### src/rtl/product_divider_4bit.sv
// Sequential restoring divider for an 8-bit product by a 4-bit divisor.
// Four RUN cycles yield a 4-bit quotient/remainder; errors finish in one.
module product_divider_4bit (
    input  logic       clk,
    input  logic       rst,
    input  logic       start,
    input  logic [7:0] p,
    input  logic [3:0] b,
    output logic [3:0] q,
    output logic [3:0] r,
    output logic       busy,
    output logic       done,
    output logic       dz,
    output logic       ovf
);

    typedef enum logic [1:0] {
        IDLE = 2'd0,
        RUN  = 2'd1,
        DONE = 2'd2
    } state_t;

    state_t state;
    state_t state_nxt;

    logic [3:0] dvs;
    logic [3:0] rem;
    logic [3:0] dl;
    logic [1:0] cnt;

    logic       err_zero;
    logic       err_ovf;
    logic       last;
    logic [4:0] t;
    logic       qbit;
    logic [3:0] diff;
    logic [3:0] rem_nxt;
    logic [3:0] dl_nxt;

    assign err_zero = (b == 4'd0);
    assign err_ovf  = !err_zero && (p[7:4] >= b);

    // The partial remainder is always below the divisor, so 4 bits hold it;
    // the true difference also fits in 4 bits, so modular subtraction is exact.
    assign t       = {rem, dl[3]};
    assign qbit    = (t >= {1'b0, dvs});
    assign diff    = t[3:0] - dvs;
    assign rem_nxt = qbit ? diff : t[3:0];
    assign dl_nxt  = {dl[2:0], qbit};
    assign last    = (cnt == 2'd3);

    always_ff @(posedge clk) begin
        if (rst) begin
            state <= IDLE;
        end else begin
            state <= state_nxt;
        end
    end

    always_comb begin
        state_nxt = state;
        unique case (state)
            IDLE: begin
                if (start) begin
                    state_nxt = (err_zero || err_ovf) ? DONE : RUN;
                end
            end
            RUN: begin
                if (last) begin
                    state_nxt = DONE;
                end
            end
            DONE:    state_nxt = IDLE;
            default: state_nxt = IDLE;
        endcase
    end

    always_comb begin
        busy = 1'b0;
        done = 1'b0;
        unique case (state)
            RUN:     busy = 1'b1;
            DONE:    done = 1'b1;
            default: ;
        endcase
    end

    always_ff @(posedge clk) begin
        if (rst) begin
            q   <= 4'd0;
            r   <= 4'd0;
            dz  <= 1'b0;
            ovf <= 1'b0;
            dvs <= 4'd0;
            rem <= 4'd0;
            dl  <= 4'd0;
            cnt <= 2'd0;
        end else begin
            unique case (state)
                IDLE: begin
                    if (start) begin
                        dvs <= b;
                        dz  <= 1'b0;
                        ovf <= 1'b0;
                        unique case (1'b1)
                            err_zero: begin
                                dz <= 1'b1;
                                q  <= 4'hF;
                                r  <= 4'h0;
                            end
                            err_ovf: begin
                                ovf <= 1'b1;
                                q   <= 4'hF;
                                r   <= 4'h0;
                            end
                            default: begin
                                rem <= p[7:4];
                                dl  <= p[3:0];
                                cnt <= 2'd0;
                            end
                        endcase
                    end
                end
                RUN: begin
                    rem <= rem_nxt;
                    dl  <= dl_nxt;
                    cnt <= cnt + 2'd1;
                    if (last) begin
                        q <= dl_nxt;
                        r <= rem_nxt;
                    end
                end
                default: ;
            endcase
        end
    end

endmodule

### config.mk
export PLATFORM = asap7
export DESIGN_NAME = product_divider_4bit
export DESIGN_NICKNAME = d
export VERILOG_FILES = /design/src/rtl/product_divider_4bit.sv
export SDC_FILE = /design/constraint.sdc
export NUM_CORES = 1
export LEC_CHECK = 0
export BUFFER_PORTS_ARGS = -buffer_cell BUFx2_ASAP7_75t_R
export CORE_ASPECT_RATIO = 0.9
export CORE_MARGIN = 1.5
export CORE_UTILIZATION = 34
export CORNER = BC
export DETAILED_ROUTE_END_ITERATION = 16
export PLACE_DENSITY = 0.61
export SLEW_MARGIN = 20
export SYNTH_ARGS = -nofsm -noshare
export SYNTH_HDL_FRONTEND = slang
export SYNTH_SLANG_ARGS = --single-unit
### constraint.sdc
# times in ps, capacitances in fF
create_clock -name clk -period 250 [get_ports clk]
set_input_delay 12.5 -clock clk [delete_from_list [all_inputs] [get_ports clk]]
set_output_delay 12.5 -clock clk [all_outputs]
set_load 2 [all_outputs]
# Yosys cells after proc, flatten, opt, wreduce, memory -nomap -nowiden
# Cells that the tools add are included.
[word_totals]
ff_bits = 26
input_bits = 15
[classes]
magnitude_cmp = 2
muxes = 26
n_eq_ne = 7
add_sub_neg = 2
reduce_logical = 11
[op_table]
columns = ["op", "count"]
rows = [
  ["4-bit two-way mux", 11],
  ["4-bit case mux with 2 select lines", 4],
  ["2-bit two-way mux", 5],
  ["2-bit != test (second input constant)", 4],
  ["2-bit case mux with 2 select lines", 2],
  ["5-bit by 4-bit >= comparator with 1-bit output", 1],
  ["2-bit equality test (second input constant)", 2],
  ["4-bit >= comparator", 1],
  ["4-bit zero test", 1],
  ["1-bit two-way mux", 4],
  ["2-bit AND reduction", 2],
  ["4-bit AND reduction", 1],
  ["4-bit subtractor", 1],
  ["3-bit AND reduction", 1],
  ["2-bit by 1-bit adder with 2-bit output (second input constant)", 1],
  ["2-bit by 1-bit equality test with 1-bit output (second input constant)", 1],
  ["2-bit zero test", 1],
  ["2-bit nonzero test", 1],
  ["2-bit OR reduction", 1],
  ["1-bit logical AND", 1],
  ["1-bit zero test", 1],
  ["1-bit logical OR", 1],
]

# Depth between registers and ports, before layout
[depth]
word_depth = 7
mapped_depth = 10
mapped_depth_nobuf = 9

# Worst setup path before layout
# No wires, ideal clock.
[synth_timing]
kind = "register to register"
from = "reg rem[0]"
to = "reg rem[2]"
arrival_ps = 187.4
path_stages_with_launch = 9
n_path_buf = 0
slack_ps = 47.4
required_ps = 234.8
setup_time_ps = 15.2
period_less_slack_ps = 202.6
path_cell_list = "DFFHQNx1 > INVx1 > FAx1 > XOR2x2 > XNOR2x2 > AND2x2 > OAI21x1 > NAND3x1 > OA211x2"
[synth_via]
elab_chain_len = 3
elab_cells_between_ends = 4
[synth_lines]
columns = ["item", "line", "source"]
rows = [
  ["start: declaration", "27", "logic [3:0] rem;"],
  ["start signal: assignment", "117", "rem <= p[7:4];"],
  ["start signal: assignment", "125", "rem <= rem_nxt;"],
  ["4-bit subtractor / 5-bit by 4-bit >= comparator with 1-bit output (equally long branches)", "47, 46", ""],
  ["4-bit two-way mux *", "48", "assign rem_nxt = qbit ? diff : t[3:0];"],
  ["4-bit case mux with 2 select lines *", "99", "unique case (state)"],
]
# Mark *: on every way between the ends. The rest lies on a longest branch, timed or not.
# A chain may end at the register's enable or synchronous reset.

# Worst setup path in the final report
[layout_timing]
from = "reg state[0]"
to = "reg rem[3]"
[layout_via]
elab_chain_len = 3
elab_cells_between_ends = 7
[layout_lines]
columns = ["item", "line", "source"]
rows = [
  ["start: declaration", "23", "state_t state;"],
  ["start signal: assignment", "56", "state <= state_nxt;"],
  ["2-bit zero test / 2-bit by 1-bit equality test with 1-bit output (equally long branches)", "99", ""],
  ["2-bit != test (no line) / 2-bit nonzero test (equally long branches)", "--", ""],
  ["3-bit AND reduction (no line)", "--", ""],
]
# Several ways; a longest one is shown, not always the timed one.

==> impl_metrics.json <==
{
  "status": "finished clean",
  "yosysUniqueCellTypes": 36,
  "crit_type": "flip-flop to flip-flop",
  "cts_tree": "done",
  "hold_buffers": 6,
  "path_cells": "INVx4 -> NAND2x2 -> INVx4 -> OR2x2 -> AOI211x1 -> BUFx3 -> OA31x2",
  "yosysSeqAreaShare_pct": 31.55,
  "drt-total-wl_um": 473,
  "powerDensity_mw_per_mm2": 16130,
  "cpMaxStageDelayCell": "DFFHQNx1",
  "netlist_area_um2": 24.03,
  "leakage_nw": 15.82,
  "start_util_pct": 34.86,
  "drv_cap": 0,
  "grt_pass1_wl_um": 772,
  "wl_per_cell_um": 1.720,
  "vias": 1742,
  "finClkSkew_ps": 3.518,
  "core-area_um2": 68.92,
  "cts_sinks": 26,
  "clk_pin_slew_ps": 36,
  "route.detailed.drc": 0,
  "synth_nets": 205,
  "max-clock-path-buffers": 2,
  "slowest_delay_ps": 67,
  "crit_required_ps": 281,
  "grt_pass1_vias": 1661,
  "post-route-util_pct": 39.92,
  "layout_min_cycle_time_ps": 218.5,
  "ctsResizeCount": 0,
  "dr.pass1.iters": 2,
  "ir_drop_v": 0.003923,
  "globalplace.congestion": 0.5326,
  "cts_buffers": 3,
  "hold_path.class": "input port to flip-flop",
  "fmax_mhz": 4577,
  "dr.first_iter.drc_count": 52,
  "maxSlewViolCount": 0,
  "power.total_uw": 443.6,
  "most-common-layout-cells": "BUFx2, DFFHQNx1, INVx1",
  "ys_ff_latch": 26,
  "overflow": 0,
  "crit_arrival_ps": 249,
  "ios": 27,
  "fin_cells": 275,
  "m3_length_um": 244,
  "max_slew_margin_pct": 70.09,
  "die_w_um": 11.86,
  "ctsHtreeMaxLevel": 1,
  "final_common_cell": "BUFx2",
  "rsz0062_at_grt": "no",
  "diodes": 0,
  "avgSynthCellArea_um2": 0.1271,
  "via_per_inst": 6.335,
  "finalSetupTns_ps": 0,
  "synth_warnings": 1,
  "setup_viol": 0,
  "dp_hpwl_um": 360.3,
  "grt_max_degree": 20,
  "finalHoldViolations": 0,
  "post-route-period-util_pct": 87.40,
  "fp.dieH_um": 10.98,
  "worstMarginPinSlew_ps": 95.70,
  "port-buffer-count": 26,
  "grt.total_usage_pct": 4.469,
  "m4_length_um": 28,
  "netlist_instances": 189,
  "final_nets": 234,
  "m2_length_um": 184,
  "drive_above_1_share_pct": 41.94,
  "cp-start-kind": "flip-flop",
  "worstSetupEndpointType": "flip-flop",
  "row_count": 29,
  "path_max_fanout": 18,
  "fill_cells": 351,
  "die_area_um2": 130.2,
  "dp_cells": 265,
  "postCtsSetupBuffers": 0,
  "area_growth_pct": 14.50,
  "antenna_left": 0,
  "clock-root-buffer": "BUFx2",
  "critPathMostFrequentCell": "INVx4",
  "worstSkewPairLatency_ps": 39
}
-- per-stage QoR --
step                      instance area, µm²  hold WS [ps]  worst slack, ps
after global routing                   27.51        0.4200            22.65
after CTS                              27.51         1.869            32.55
after global placement                 26.78         32.33            36.01
after detailed placement               26.78         31.97            36.13
after floorplan                        24.03         23.58            47.37
final                                  27.51         2.611            31.50
-- kinds of logic (layout without fill, tap and decap cells) --
kind of cell / Yosys count / after routing / synth area share [%]
AO/OA/AOI/OAI: 59 / 59 / 32.34
XOR/XNOR: 2 / 2 / 1.335
adder cells (fa/ha/maj): 2 / 2 / 1.396
buffers and inverters: 39 / 67 / 9.951
flip-flops: 26 / 26 / 31.55
AND/OR/NAND/NOR: 61 / 61 / 23.42
-- cell type report --
cell class              instances  area, µm²  area share [%]
multi-input cells             124      14.06           51.09
flip-flops and latches         26      7.582           27.56
repair buffers                 34      2.508           9.115
well taps                      58      1.691           6.147
inverters                      29      1.385           5.034
clock buffers                   3     0.2187          0.7949
clock inverters                 1    0.07290          0.2650
-- sequential cells by signal, summed over array words and instances (netlist names) --
name   count
dz         1
dl         4
cnt        2
dvs        4
ovf        1
q          4
rem        4
state      2
r          4
-- critical path: cells and delay by family (launching register included) --
kind	cells	cell delay (ps)
DFF	1	67
and+or+nand+nor	2	41
buffers and inverters	3	57
AOI/OAI and AO/OA	2	40
-- routing by layer --
metal / global-route usage [%] / share of wire, % / up-vias
M1: - / - / 721
M2: 9.815 / 39 / 926
M3: 9.171 / 52 / 73
M4: 1.555 / 5.9 / 22
M5: 1.038 / 3.6 / 0
M6: 0 / 0 / 0
M7: 0 / 0 / -
-- synth_stat cells, drive strengths merged --
cell type,n,area (µm²)
DFFHQN,26,7.582
AOI22,2,0.2916
AO22,2,0.2624
AND2,8,0.6998
MAJ,1,0.1312
FA,1,0.2041
INV,29,1.385
BUF,10,1.006
AO21,6,0.5249
OAI22,2,0.2916
OA21,3,0.3062
XOR2,1,0.1604
OR3,6,0.5249
AND4,4,0.4374
OA211,18,2.100
XNOR2,1,0.1604
AOI211,6,1.050
OR4,4,0.4082
OAI21,8,0.9331
AO211,2,0.4666
AND3,12,1.064
NAND2,19,1.720
AOI21,4,0.4666
OA31,2,0.4374
NAND3,1,0.1604
AO222,2,0.3499
OR2,7,0.6124
AO221,2,0.2916
-- worst paths after layout --
kind / startpoint / to / slack (ps) / cells past startpoint
setup reg to reg: state[0] / rem[3] / 31 / 7
setup / recovery: state[0] / rem[3] / 31 / 7
hold / removal: p[4] / rem[0] / 3 / 3
hold reg to reg: r[2] / r[2] / 42 / 1
-- power by group --
group | internal (mW) | switching (mW) | leakage [nW]
Sequential | 0.184 | 0.0223 | 4.21
Combinational | 0.0813 | 0.0844 | 11.4
Clock | 0.0190 | 0.0530 | 0.179
Note: power is estimated with default switching activity, not from simulation.
